--- config.mk ---
export PLATFORM = asap7
export DESIGN_NAME = keypad_scanner_flat
export DESIGN_NICKNAME = d
export VERILOG_FILES = /design/src/rtl/keypad_scanner_if.sv /design/src/rtl/keypad_scanner.sv /design/src/flat_wrapper.sv
export SDC_FILE = /design/constraint.sdc
export NUM_CORES = 1
export LEC_CHECK = 0
export ABC_AREA = 0
export BUFFER_PORTS_ARGS = -buffer_cell BUFx2_ASAP7_75t_R
export CAP_MARGIN = 20
export CORE_MARGIN = 1.2
export CORE_UTILIZATION = 30
export CORNER = BC
export CTS_BUF_LIST = BUFx4_ASAP7_75t_R BUFx8_ASAP7_75t_R
export DETAILED_ROUTE_END_ITERATION = 16
export PLACE_DENSITY = 0.45
export SYNTH_ARGS = -nofsm -noshare
export SYNTH_HDL_FRONTEND = slang
export SYNTH_SLANG_ARGS = --single-unit
--- constraint.sdc ---
# times in ps, capacitances in fF
create_clock -name clk -period 690 [get_ports clk]
set_input_delay 34.5 -clock clk [delete_from_list [all_inputs] [get_ports clk]]
set_output_delay 34.5 -clock clk [all_outputs]
set_load 5 [all_outputs]
--- src/rtl/keypad_scanner_if.sv ---
// rtl/keypad_scanner_if.sv - keypad matrix and debounced key-code signal bundle
interface keypad_scanner_if;
  logic [3:0] rows;
  logic [3:0] cols;
  logic [3:0] key_code;
  logic       key_valid;
  logic       multi_key;

  modport master (
    input  rows,
    output cols, key_code, key_valid, multi_key
  );

  modport slave (
    output rows,
    input  cols, key_code, key_valid, multi_key
  );
endinterface

--- src/rtl/keypad_scanner.sv ---
// rtl/keypad_scanner.sv - 4x4 keypad column scanner with multi-scan debounce
// Optional feature macro: KEYPAD_MULTI_DETECT_EN (reject and flag multi-key scans)
module keypad_scanner #(
  parameter int SCAN_TICKS     = 100_000,
  parameter int DEBOUNCE_SCANS = 4
) (
  input logic              clk,
  input logic              reset,
  keypad_scanner_if.master kp
);
  localparam int TW = $clog2(SCAN_TICKS);
  localparam int CW = $clog2(DEBOUNCE_SCANS + 1);
  localparam logic [TW-1:0] TLAST = TW'(SCAN_TICKS - 1);
  localparam logic [CW-1:0] DB    = CW'(DEBOUNCE_SCANS);

  typedef enum logic [1:0] {IDLE, CAND, HELD, REL} state_t;

  logic [3:0]    rs1_q, rs2_q;
  logic [TW-1:0] tcnt_q;
  logic [1:0]    col_q;
  logic          acc_any_q;
  logic [3:0]    acc_idx_q;
  state_t        state_q, state_d;
  logic [CW-1:0] cnt_q, cnt_d, cnt_inc;
  logic [3:0]    cand_q, cand_d, code_q, code_d;
  logic          key_valid_q, key_valid_d;
  logic          multi_q;

  logic       scan_end, scan_done, single;
  logic       col_hit, new_any, new_multi;
  logic [1:0] col_row;
  logic [3:0] col_idx, new_idx, pressed;

  assign pressed   = ~rs2_q;
  assign scan_end  = (tcnt_q == TLAST);
  assign scan_done = scan_end && (col_q == 2'd3);
  assign cnt_inc   = cnt_q + CW'(1);

  // Lowest pressed row in the driven column gives its lowest key index.
  always_comb begin
    col_hit = 1'b0;
    col_row = 2'd0;
    for (int r = 3; r >= 0; r--) begin
      if (pressed[r]) begin
        col_hit = 1'b1;
        col_row = 2'(r);
      end
    end
    col_idx = {col_row, col_q};
    new_any = acc_any_q | col_hit;
    if (col_hit && (!acc_any_q || col_idx < acc_idx_q)) new_idx = col_idx;
    else                                                new_idx = acc_idx_q;
  end

`ifdef KEYPAD_MULTI_DETECT_EN
  logic [1:0] acc_cnt_q, new_cnt;
  logic [2:0] tot;

  always_comb begin
    tot = {1'b0, acc_cnt_q} + 3'(pressed[0]) + 3'(pressed[1])
        + 3'(pressed[2]) + 3'(pressed[3]);
    new_cnt   = (tot >= 3'd2) ? 2'd2 : tot[1:0];
    new_multi = (new_cnt == 2'd2);
  end

  always_ff @(posedge clk or negedge reset) begin
    if (!reset)                      acc_cnt_q <= 2'd0;
    else if (scan_end && col_q == 2'd3) acc_cnt_q <= 2'd0;
    else if (scan_end)               acc_cnt_q <= new_cnt;
  end
`else
  assign new_multi = 1'b0;
`endif

  assign single = new_any & ~new_multi;

  always_ff @(posedge clk or negedge reset) begin
    if (!reset) begin
      rs1_q     <= 4'hF;
      rs2_q     <= 4'hF;
      tcnt_q    <= '0;
      col_q     <= 2'd0;
      acc_any_q <= 1'b0;
      acc_idx_q <= 4'd0;
    end else begin
      rs1_q <= kp.rows;
      rs2_q <= rs1_q;
      if (scan_end) begin
        tcnt_q <= '0;
        col_q  <= col_q + 2'd1;
        if (col_q == 2'd3) begin
          acc_any_q <= 1'b0;
          acc_idx_q <= 4'd0;
        end else begin
          acc_any_q <= new_any;
          acc_idx_q <= new_idx;
        end
      end else begin
        tcnt_q <= tcnt_q + TW'(1);
      end
    end
  end

  always_comb begin
    state_d = state_q;
    cnt_d   = cnt_q;
    cand_d  = cand_q;
    code_d  = code_q;
    if (scan_done) begin
      case (state_q)
        IDLE: if (single) begin
          cand_d = new_idx;
          cnt_d  = CW'(1);
          if (DEBOUNCE_SCANS == 1) begin
            state_d = HELD;
            code_d  = new_idx;
          end else begin
            state_d = CAND;
          end
        end
        CAND: if (single && new_idx == cand_q) begin
          cnt_d = cnt_inc;
          if (cnt_inc == DB) begin
            state_d = HELD;
            code_d  = cand_q;
          end
        end else if (single) begin
          cand_d = new_idx;
          cnt_d  = CW'(1);
        end else begin
          state_d = IDLE;
        end
        HELD: if (!(single && new_idx == code_q)) begin
          cnt_d   = CW'(1);
          state_d = (DEBOUNCE_SCANS == 1) ? IDLE : REL;
        end
        REL: if (single && new_idx == code_q) begin
          state_d = HELD;
        end else begin
          cnt_d = cnt_inc;
          if (cnt_inc == DB) state_d = IDLE;
        end
        default: state_d = IDLE;
      endcase
    end
    key_valid_d = (state_d == HELD) || (state_d == REL);
  end

  always_ff @(posedge clk or negedge reset) begin
    if (!reset) begin
      state_q     <= IDLE;
      cnt_q       <= '0;
      cand_q      <= 4'd0;
      code_q      <= 4'd0;
      key_valid_q <= 1'b0;
      multi_q     <= 1'b0;
    end else begin
      state_q     <= state_d;
      cnt_q       <= cnt_d;
      cand_q      <= cand_d;
      code_q      <= code_d;
      key_valid_q <= key_valid_d;
      if (scan_done) multi_q <= new_multi;
    end
  end

  assign kp.cols      = ~(4'b0001 << col_q);
  assign kp.key_code  = code_q;
  assign kp.key_valid = key_valid_q;
  assign kp.multi_key = multi_q;
endmodule

--- src/flat_wrapper.sv ---
// flat-port wrapper written by rule: the top's interface ports become plain ports
module keypad_scanner_flat 
#(
  parameter int SCAN_TICKS     = 100_000,
  parameter int DEBOUNCE_SCANS = 4
)
  (clk, reset, kp_rows, kp_cols, kp_key_code, kp_key_valid, kp_multi_key);
  keypad_scanner_if kp_i ();
  input logic clk;
  input logic reset;
  input wire logic [$bits(kp_i.rows)-1:0] kp_rows;
  output wire logic [$bits(kp_i.cols)-1:0] kp_cols;
  output wire logic [$bits(kp_i.key_code)-1:0] kp_key_code;
  output wire logic [$bits(kp_i.key_valid)-1:0] kp_key_valid;
  output wire logic [$bits(kp_i.multi_key)-1:0] kp_multi_key;
  assign kp_i.rows = kp_rows;
  assign kp_cols = kp_i.cols;
  assign kp_key_code = kp_i.key_code;
  assign kp_key_valid = kp_i.key_valid;
  assign kp_multi_key = kp_i.multi_key;
  keypad_scanner #(.SCAN_TICKS(SCAN_TICKS), .DEBOUNCE_SCANS(DEBOUNCE_SCANS)) u_core (.clk(clk), .reset(reset), .kp(kp_i));
endmodule
# Yosys cells after proc, flatten, opt, wreduce, memory -nomap -nowiden
# Index checks and enable logic that the tools add are counted.
# W data, S select, Z words.
# totals
latch_bits	0
ramBits	0
regBits	46
mem_count	0
out_inout_bits	10
in_bits	6
rom_bits	0
elab_cells	73
# op_classes
n_mul	0
n_shift	1
addsub	3
magnitude_cmp	1
n_reduce_logical	12
bitwise_logic	3
n_div	0
n_mux	29
eq_ne	13
# ops
operator	count
$mux W2	12
$add A17 B1 Y17 const B	1
$eq A17 B17 Y1 const B	1
$mux W17	1
$mux W4	4
$mux W3	4
$pmux W3 S4	1
$eq A2 B2 Y1 const B	5
$eq A4 B4 Y1	2
$not A4 Y4	2
$pmux W2 S4	1
$pmux W4 S2	1
$ne A2 B2 Y1 const B	3
$reduce_and A3 Y1	2
$mux W1	5
$logic_and A1 B1 Y1	4
$lt A4 B4 Y1	1
$reduce_and A4 Y1	1
$shl A1 B2 Y4 const A	1
$add A3 B1 Y3 const B	1
$eq A3 B3 Y1 const B	1
$add A2 B1 Y2 const B	1
$eq A2 B1 Y1 const B	1
$logic_not A2 Y1	1
other kinds (4)	5

# Logic depth before layout (Yosys ltp)
# Gate-level depths: netlist of run 1.
# logic_depth
depth_word	16
depth_mapped	12
ltp_nobuf	10

# Worst setup path after synthesis of run 1
# Ideal clock, no wire load.
# synth_path
path_type	register -> register
startpoint	register u_core.rs2_q[2]
endpoint	register u_core.code_q[0] (netlist: u_core.kp.key_code[0])
setup_ps	14.7
t_arrival_ps	286.0
period_less_slack_ps	300.7
stages_incl_launch_ff	11
path_slack_ps	389.3
t_required_ps	675.3
path_buffers	1
cell_sequence	DFFASRHQNx1 NOR2x2 AO21x1 AO221x1 OA211x2 OR4x2 XNOR2x1 OR5x1 BUFx6f NOR3x1 OA21x2
# synth_via
elab_chain_cells	11
elab_cells_between_ends	15
classes_between	order compare (1); eq/ne (1); mux (7); bitwise (2); reduce/logical (4)
# synth_rtl
element	line	text
start: declaration	keypad_scanner.sv:18	logic [3:0] rs1_q, rs2_q;
start signal: assignment	keypad_scanner.sv:87	rs2_q <= rs1_q;
$not A4 Y4 (*)	keypad_scanner.sv:34	assign pressed = ~rs2_q;
$mux W2 (3 in series)	keypad_scanner.sv:44	if (pressed[r]) begin
$lt A4 B4 Y1	keypad_scanner.sv:51	if (col_hit && (!acc_any_q || col_idx < acc_idx_q)) new_idx = col_idx;
$logic_or A1 B1 Y1	keypad_scanner.sv:51	
$logic_and A1 B1 Y1	keypad_scanner.sv:51	
$mux W4	keypad_scanner.sv:51	
$eq A4 B4 Y1	keypad_scanner.sv:121	CAND: if (single && new_idx == cand_q) begin
$logic_and A1 B1 Y1 (*)	keypad_scanner.sv:121	
$reduce_and A4 Y1 (no line) (*)	--	
end signal: assignment	keypad_scanner.sv:161	code_q <= code_d;
end: declaration	keypad_scanner.sv:25	logic [3:0] cand_q, cand_d, code_q, code_d;
# Every way passes the cells marked *; elsewhere a longest branch is shown, timed or not.
# A chain may end at the register's enable or synchronous reset.

# Worst setup path after layout of run 1
# layout_path
startpoint	register u_core.rs2_q[0]
endpoint	register u_core.code_q[1] (netlist: u_core.kp.key_code[1])
# layout_via
elab_chain_cells	9
elab_cells_between_ends	11
classes_between	order compare (1); eq/ne (1); mux (3); bitwise (2); reduce/logical (4)
# layout_rtl
element	line
$not A4 Y4 (*)	keypad_scanner.sv:34
$mux W2	keypad_scanner.sv:44
$lt A4 B4 Y1	keypad_scanner.sv:51
$logic_or A1 B1 Y1	keypad_scanner.sv:51
$logic_and A1 B1 Y1	keypad_scanner.sv:51
$mux W4	keypad_scanner.sv:51
$eq A4 B4 Y1	keypad_scanner.sv:121
$logic_and A1 B1 Y1 (*)	keypad_scanner.sv:121
$reduce_and A4 Y1 (no line) (*)	--
# Marked as above.

==> results of run 1 <==
placed cells by master (no fill, tap or decap), types with 4 or more instances in the layout:
master	count
DFFASRHQNx1	45
TIEHIx1	45
INVx1	36
BUFx2	22
OA21x2	18
NAND2x1	17
AND2x2	13
NOR2x1	12
AO21x1	12
OAI21x1	10
XNOR2x2	10
AND3x1	8
OR3x1	8
OR2x2	6
OA211x2	6
AND4x1	5
OR4x1	5
XOR2x2	5
OAI22x1	5
BUFx4	5
AOI211x1	4
layout make-up:
class | count | share of cell area
repair buffers | 22 | 0.0365
clock buffers | 7 | 0.0196
well taps | 80 | 0.0531
inverters | 36 | 0.0359
flip-flops and latches | 45 | 0.388
multi-input cells | 166 | 0.418
clock inverters | 1 | 0.00232
tie cells | 46 | 0.0458
sequential cells by signal, indices dropped and copies added, names as in the netlist:
register,flops
u_core.acc_idx_q,4
u_core.kp.key_valid,1
u_core.kp.key_code,4
u_core.col_q,2
u_core.acc_any_q,1
u_core.cand_q,4
u_core.cnt_q,3
u_core.rs2_q,4
u_core.state_q,1
u_core.rs1_q,4
u_core.tcnt_q,17
worst reg2reg max path, stage by stage, from the launching register on:
cell and delay (ps):
DFFASRHQNx1 62, NOR2x2 21, OA21x2 21, OA21x2 25
AND3x1 16, OR4x2 38, XNOR2x1 18, OR5x1 50
NOR3x1 37, OA21x2 27
Yosys cell counts (all sizes together) (4+ instances only):
library cell and instances:
OA211 6, OR2 6, NOR2 14, INV 36, AO21 14, OR4 7, XNOR2 11, DFFASRHQN 45
OA21 18, OAI21 10, XOR2 5, AOI211 4, OAI22 5, NAND2 18, BUF 6, AND4 5
AND2 13, OR3 8, AND3 8
logic make-up after synthesis:
family,after synthesis,share of synthesized area
AO/OA/AOI/OAI,67,0.212
XOR/XNOR,16,0.0685
buffers and inverters,42,0.0569
flip-flops,45,0.453
other,2,0.00232
AND/OR/NAND/NOR,83,0.207
power by group:
group / internal [mW] / switching (mW)
clock: 0.0316 / 0.0342
combinational: 0.00522 / 0.00939
sequential: 0.0600 / 0.000882
per-stage QoR:
| step | instance area (um^2) | utilization | power (mW) | hold slack (ps) |
|---|---|---|---|---|
| after global routing | 43.9 | 0.366 | 0.147 | 8.09 |
| after floorplan | 39.6 | - | 0.0737 | 8.71 |
| after CTS | 43.9 | 0.366 | 0.144 | 8.91 |
| after detailed placement | 42.4 | 0.353 | 0.0765 | 31.4 |
| after global placement | 42.4 | 0.353 | 0.0765 | 31.2 |
| final | 43.9 | 0.366 | 0.141 | 10.7 |
layer usage:
metal	wire length [um]	up-vias	track usage
M7	0	-	0
M6	0	0	0
M5	18	0	0.0203
M4	36	14	0.0157
M3	332	74	0.0927
M2	294	1440	0.114
M1	-	954	-
worst max-delay path by stage:
| stage | endpoint | slack, ps |
|---|---|---|
| 6_report | u_core.kp.key_code[1] | 363 |
| 5_1_grt | u_core.kp.key_code[1] | 352 |
| 4_1_cts | u_core.kp.key_code[0] | 364 |
| 3_5_place_dp | u_core.kp.key_code[3] | 367 |
| 3_3_place_gp | u_core.kp.key_code[0] | 371 |
| 2_1_floorplan | u_core.kp.key_code[0] | 389 |
==> results_dict.tcl, run 1 <==
set metrics [dict create \
    critPathLaunch "u_core.rs2_q[0]" \
    fmax_mhz 3060 \
    synth_ff_type "DFFASRHQNx1" \
    tns_ps 0 \
    status "finished clean" \
    peakVddDrop_uv 1000 \
    cts_setup_buffers 0 \
    grt_use_total 0.0492 \
    n_fill_cell 598 \
    portBuffers 14 \
    grt_setup_unrepaired "false" \
    reg2reg_slack_ps 363 \
    finalWirelength_um 682 \
    synthToLayoutAreaGrowth_pct 16.6 \
    path_max_fanout 8 \
    path_delay_family "simple AND/OR/NAND/NOR gates" \
    reg2reg_depth 9 \
    grt_max_degree 46 \
    finalCritPeriodShare 0.473 \
    coreArea_um2 120 \
    drtIter0Drc 62 \
    finClkSkew_ps 4.60 \
    num_antenna_cells 0 \
    grt.overflow.total 0 \
    path_buf_inv 0 \
    synth.distinct_cells 36 \
    dp_hpwl_um 495 \
    hp-start "kp_rows[1]" \
    total_leakage_power_nw 21.8 \
    yosysTopAreaCellShare 0.453 \
    layout-drive-gt1-share 0.310 \
    start_util 0.313 \
    yosys.area.top_type "DFFASRHQNx1" \
    cts_hold_repair.buffers 8 \
    critPathArrivalTime_ps 358 \
    clkTransAtPathRegs_ps 20 \
    worstPathCellList "NOR2x2 > OA21x2 > OA21x2 > AND3x1 > OR4x2 > XNOR2x1 > OR5x1 > NOR3x1 > OA21x2" \
    cpMaxStageDelayCell "DFFASRHQNx1" \
    drt_pass1_iterations 2 \
    path_class "reg -> reg" \
    timing.rr.end "u_core.kp.key_code[1]" \
    hold_violations 0 \
    io_pins 16 \
    postSynth.asyncResetShare 1.00 \
    drv_cap 0 \
    synthTopCellsByArea "DFFASRHQNx1, OA21x2, XNOR2x2, INVx1, NAND2x1" \
    cp.depth 9 \
    via_per_inst 6.16 \
    fin_crit_ps 327 \
    cts_tree "done" \
    syn_area_um2 37.7 \
    fp.dieH_um 13.6 \
    powerDensity_mw_per_mm2 3220 \
    setup_violations 0 \
    grt_pass1_wl_um 1140 \
    worstPathRequired_ps 721 \
    place_ws_ps 367 \
    root_buffer "BUFx4" \
    vias 2482 \
    yosysWarnings 1 \
    slew_headroom 0.481 \
    cts_made_buffers 5 \
    crit_path_end_kind "flop" \
    drv_slew 0 \
    ant_nets 0 \
    cts.repair.resized 0 \
    wl_per_cell_um 1.69 \
    grt_pass1_vias 2371 \
    netlist_instances 255 \
    fp.dieW_um 13.6 \
    cts.sinks 45 \
    final_nets 328 \
    r2r_start "u_core.rs2_q[0]" \
    multiInputGateArea_um2 18.4 \
    start_kind "flop" \
    gp_congestion 0.525 \
    register_area_um2 17.1 \
    numPlacedInstances 387 \
    htree_levels 2 \
    cts.path.max_buffers 2 \
    synth.avg_cell_area_um2 0.148 \
    dieArea_um2 185 \
    finalWorstSetupSlack_ps 363 \
    whs_endpoint "u_core.rs1_q[1]" \
    cp_common_cell "OA21x2" \
    tightest_slew_ps 166 \
    finalNonFillerCells 403 \
    clock_latency_ps 46 \
    critPathMaxStageDelay_ps 62 \
    drc 0 \
    ys_seq_elements 45 \
    rows 40 \
    whs_path_depth 3 \
    hold_class "in -> reg" \
    seq_area_frac_synth 0.453 \
]
Power figures use the tool's default switching activity.
==> run 2, diff against run 1 <==
Clock period 690 ps to 330 ps, I/O delays scaled along.
==> results_dict.tcl, run 2 (synthesis gave the netlist of run 1 again) <==
set metrics [dict create \
    place_ws_ps 15.5 \
    finalWorstSetupSlack_ps 12.7 \
    largest_reg_flops 17 \
    rows 40 \
    holdWs_ps -0.943 \
    utilization 0.373 \
    via_per_inst 6.05 \
    n_fill_cell 624 \
    fp.dieW_um 13.6 \
    timing.rr.end "u_core.kp.key_code[2]" \
    finalCritPeriodShare 0.961 \
    m2_length_um 318 \
    num_antenna_cells 0 \
    slew_headroom 0.487 \
    portBuffers 14 \
    dp_hpwl_um 534 \
    numPlacedInstances 396 \
    cts_setup_buffers 0 \
    crit_path_end "u_core.kp.key_code[2]" \
    cts_made_buffers 5 \
    start_kind "flop" \
    path_max_fanout 8 \
    dieArea_um2 185 \
    critPathMaxStageDelay_ps 56 \
    finClkSkew_ps 3.20 \
    drt_pass1_iterations 3 \
    grt_max_degree 46 \
    hold_class "in -> async" \
    critPathLaunch "u_core.rs2_q[2]" \
    wl_m3_um 345 \
    cpMaxStageDelayCell "DFFASRHQNx1" \
    grt_use_total 0.0511 \
    synthToLayoutAreaGrowth_pct 18.9 \
    finalNonFillerCells 416 \
    wl_m4_um 48 \
    fin_crit_ps 317 \
    final_nets 341 \
    path_class "reg -> reg" \
    multiInputGateArea_um2 18.4 \
    tns_ps 0 \
    path_buf_inv 0 \
    clkTransAtPathRegs_ps 22 \
    io_pins 16 \
    finalWirelength_um 725 \
    grt_pass1_vias 2367 \
    cts_tree "done" \
    setup_violations 0 \
    worstPathCellList "NOR2x2 > AO21x1 > AO221x1 > OA211x2 > OR4x2 > XNOR2x2 > OR5x1 > NOR3x1 > OA21x2" \
    layout-drive-gt1-share 0.336 \
    total_leakage_power_nw 22.9 \
    reg2reg_slack_ps 13 \
    root_buffer "BUFx4" \
    fmax_mhz 3150 \
    gp_congestion 0.536 \
    grt_setup_unrepaired "false" \
    cp.depth 9 \
    htree_levels 2 \
    cts.path.max_buffers 2 \
    clock_latency_ps 45 \
    peakVddDrop_uv 2590 \
    crit_path_end_kind "flop" \
    cts.sinks 45 \
    cts.repair.resized 0 \
    top_register "u_core.tcnt_q" \
    tightest_slew_ps 164 \
    postPlaceCellArea_um2 43.2 \
    grt_pass1_wl_um 1170 \
    drc 0 \
    coreArea_um2 120 \
    fp.dieH_um 13.6 \
    reg2reg_depth 9 \
    layout_common_cells "DFFASRHQNx1, TIEHIx1, INVx1" \
    drv_cap 0 \
    r2r_start "u_core.rs2_q[2]" \
    start_util 0.313 \
    path_delay_family "simple AND/OR/NAND/NOR gates" \
    violations "hold timing" \
    drv_slew 0 \
    worstPathRequired_ps 363 \
    final_area_um2 44.8 \
    drtIter0Drc 67 \
    hold_violations 2 \
    ant_nets 0 \
    vias 2515 \
    register_area_um2 17.1 \
    wl_per_cell_um 1.74 \
    powerDensity_mw_per_mm2 6260 \
    critPathArrivalTime_ps 350 \
    status "complete, but fails checks" \
    grt.overflow.total 0 \
]
==> run 2: changes by cell type in the layout (fill, tap and decap cells not counted) <==
cell   previous run  this run
BUFx3             0         9
BUFx2            22        26
BUFx8             2         0
INVx4             0         1
INVx2             0         1
==> run 2: how the worst min path moves through the flow <==
stage,startpoint,endpoint,slack (ps),cells after the start
2_1_floorplan,reset,u_core.rs1_q[0],-9,0
5_1_grt,reset,u_core.cnt_q[0],0.9,1
4_1_cts,reset,u_core.cnt_q[0],2,1
3_3_place_gp,kp_rows[3],u_core.rs1_q[3],18,1
6_report,reset,u_core.cnt_q[0],-0.9,1
3_5_place_dp,kp_rows[2],u_core.rs1_q[2],18,1
==> run 2: layer usage <==
| layer | GRT usage | vias up | share of wire |
|---|---|---|---|
| M7 | 0 | - | 0 |
| M6 | 0 | 0 | 0 |
| M5 | 0.0124 | 0 | 0.017 |
| M4 | 0.0192 | 13 | 0.066 |
| M3 | 0.0964 | 71 | 0.48 |
| M2 | 0.123 | 1451 | 0.44 |
| M1 | - | 980 | - |
==> run 2: timing repair <==
action / in CTS / in global routing
hold buffers: 12 / 0
hold endpoints to repair: 4 / 0
setup endpoints to repair: 0 / 0
==> run 2: cell type report <==
class                   count  area share
clock buffers               5      0.0114
clock inverters             3     0.00553
inverters                  36      0.0352
multi-input cells         166       0.410
flip-flops and latches     45       0.381
well taps                  80      0.0521
tie cells                  46      0.0449
repair buffers             35      0.0599
==> run 2: report_power, final <==
group / leakage, nW / switching, mW / internal (mW) / total (mW)
Clock: 0.560 / 0.0789 / 0.0421 / 0.121
Combinational: 17.6 / 0.0202 / 0.0121 / 0.0324
Sequential: 4.73 / 0.00153 / 0.125 / 0.127
Total: 22.9 / 0.101 / 0.180 / 0.280
==> run 2: stage by stage <==
| step | total power [mW] | hold WS [ps] |
|---|---|---|
| finish | 0.280 | -0.943 |
| global route | 0.292 | 0.903 |
| CTS | 0.285 | 2.23 |
| detailed placement | 0.160 | 17.6 |
| global placement | 0.160 | 17.7 |
| floorplan | 0.154 | -9.29 |
==> run 3, diff against run 2 <==
Settings changed: PLACE_DENSITY 0.45 to default, PLACE_DENSITY_LB_ADDON from default to 0.2.
==> results_dict.tcl, run 3 (synthesis gave the netlist of run 1 again) <==
set metrics [dict create \
    tightest_slew_ps 161 \
    ant_nets 0 \
    finalCritPeriodShare 0.964 \
    drv_slew 0 \
    timing.rr.end "u_core.cand_q[3]" \
    path_class "reg -> reg" \
    top_register "u_core.tcnt_q" \
    hold_class "in -> async" \
    status "finished clean" \
    cts_made_buffers 5 \
    peakVddDrop_uv 1990 \
    drtIter0Drc 44 \
    grt.overflow.total 0 \
    reg2reg_depth 9 \
    wl_m4_um 30 \
    hold_violations 0 \
    grt_pass1_wl_um 1100 \
    n_fill_cell 605 \
    powerDensity_mw_per_mm2 6380 \
    htree_levels 2 \
    worstPathRequired_ps 361 \
    grt_pass1_vias 2321 \
    utilization 0.372 \
    critPathLaunch "u_core.rs2_q[2]" \
    wl_m3_um 338 \
    wl_per_cell_um 1.60 \
    fmax_mhz 3140 \
    clock_latency_ps 44 \
    setup_violations 0 \
    fp.dieW_um 13.6 \
    cts.repair.resized 0 \
    via_per_inst 6.10 \
    vias 2526 \
    path_max_fanout 8 \
    synthToLayoutAreaGrowth_pct 18.7 \
    fin_crit_ps 318 \
    grt_max_degree 46 \
    drc 0 \
    clkTransAtPathRegs_ps 21 \
    finalWirelength_um 661 \
    layout_common_cells "DFFASRHQNx1, TIEHIx1, INVx1" \
    slew_headroom 0.498 \
    dp_hpwl_um 482 \
    total_leakage_power_nw 22.8 \
    reg2reg_slack_ps 12 \
    tns_ps 0 \
    coreArea_um2 120 \
    start_util 0.313 \
    finClkSkew_ps 3.00 \
    rows 40 \
    dieArea_um2 185 \
    cts.sinks 45 \
    grt_setup_unrepaired "false" \
    crit_path_end_kind "flop" \
    m2_length_um 276 \
    cts_tree "done" \
    final_nets 339 \
    fp.dieH_um 13.6 \
    portBuffers 14 \
    num_antenna_cells 0 \
    layout-drive-gt1-share 0.332 \
    root_buffer "BUFx4" \
    r2r_start "u_core.rs2_q[2]" \
    gp_congestion 0.534 \
    start_kind "flop" \
    drv_cap 0 \
    grt_use_total 0.0460 \
    critPathArrivalTime_ps 349 \
    final_area_um2 44.7 \
    cts.path.max_buffers 2 \
    drt_pass1_iterations 3 \
    io_pins 16 \
    largest_reg_flops 17 \
    postPlaceCellArea_um2 43.0 \
]
[run 3: cell types whose count changed in the layout (fill, tap and decap cells not counted)]
| cell | delta |
|---|---|
| BUFx3 | -2 |
| BUFx8 | +1 |
| INVx2 | -1 |
| INVx3 | +1 |
| INVx5 | -1 |
[run 3: critical path: stages (launching register included)]
cell and delay, ps:
DFFASRHQNx1 56, NOR2x2 17, AO21x1 21, AO221x1 22, OA211x2 26, OR4x2 38
XNOR2x2 21, OR5x1 43, OAI21x1 34, OA21x2 24
[run 3: metrics by stage]
stage | setup slack, ps | power [mW] | hold WS [ps] | cells
detailed placement | 15.9 | 0.160 | 17.6 | 394
CTS | 12.5 | 0.289 | 4.16 | 414
global placement | 18.6 | 0.160 | 17.6 | 394
floorplan | 29.3 | 0.154 | -9.29 | 299
finish | 11.8 | 0.285 | 0.648 | 414
global route | 2.23 | 0.297 | 3.77 | 414
[run 3: worst max-delay path by stage]
stage / to / slack, ps
floorplan: u_core.kp.key_code[0] / 29
global route: u_core.kp.key_code[1] / 2
CTS: u_core.kp.key_code[1] / 13
global placement: u_core.kp.key_code[0] / 19
finish: u_core.cand_q[3] / 12
detailed placement: u_core.cand_q[0] / 16
[run 3: report_power, final]
part | switching [mW] | internal (mW)
Sequential | 0.00153 | 0.125
Combinational | 0.0203 | 0.0121
Clock | 0.0722 | 0.0537
[run 3: repair_timing]
item,in CTS,in global routing
setup buffers,0,0
endpoints found under the hold margin,4,0
setup endpoints to repair,0,0
hold buffers,12,0
[run 3: per-layer routing]
layer  share of wire  track usage
M5             0.023       0.0129
M4             0.045       0.0133
M2              0.42        0.103
M7                 0            0
M6                 0            0
M3              0.51       0.0952
[run 3: layout make-up]
type | instances | area [um^2] | area share
Clock inverter | 2 | 0.160 | 0.00359
Multi-Input combinational cell | 166 | 18.4 | 0.411
Tie cell | 46 | 2.01 | 0.0450
Inverter | 36 | 1.57 | 0.0352
Sequential cell | 45 | 17.1 | 0.382
Clock buffer | 6 | 0.685 | 0.0153
Tap cell | 80 | 2.33 | 0.0522
Timing Repair Buffer | 33 | 2.51 | 0.0561
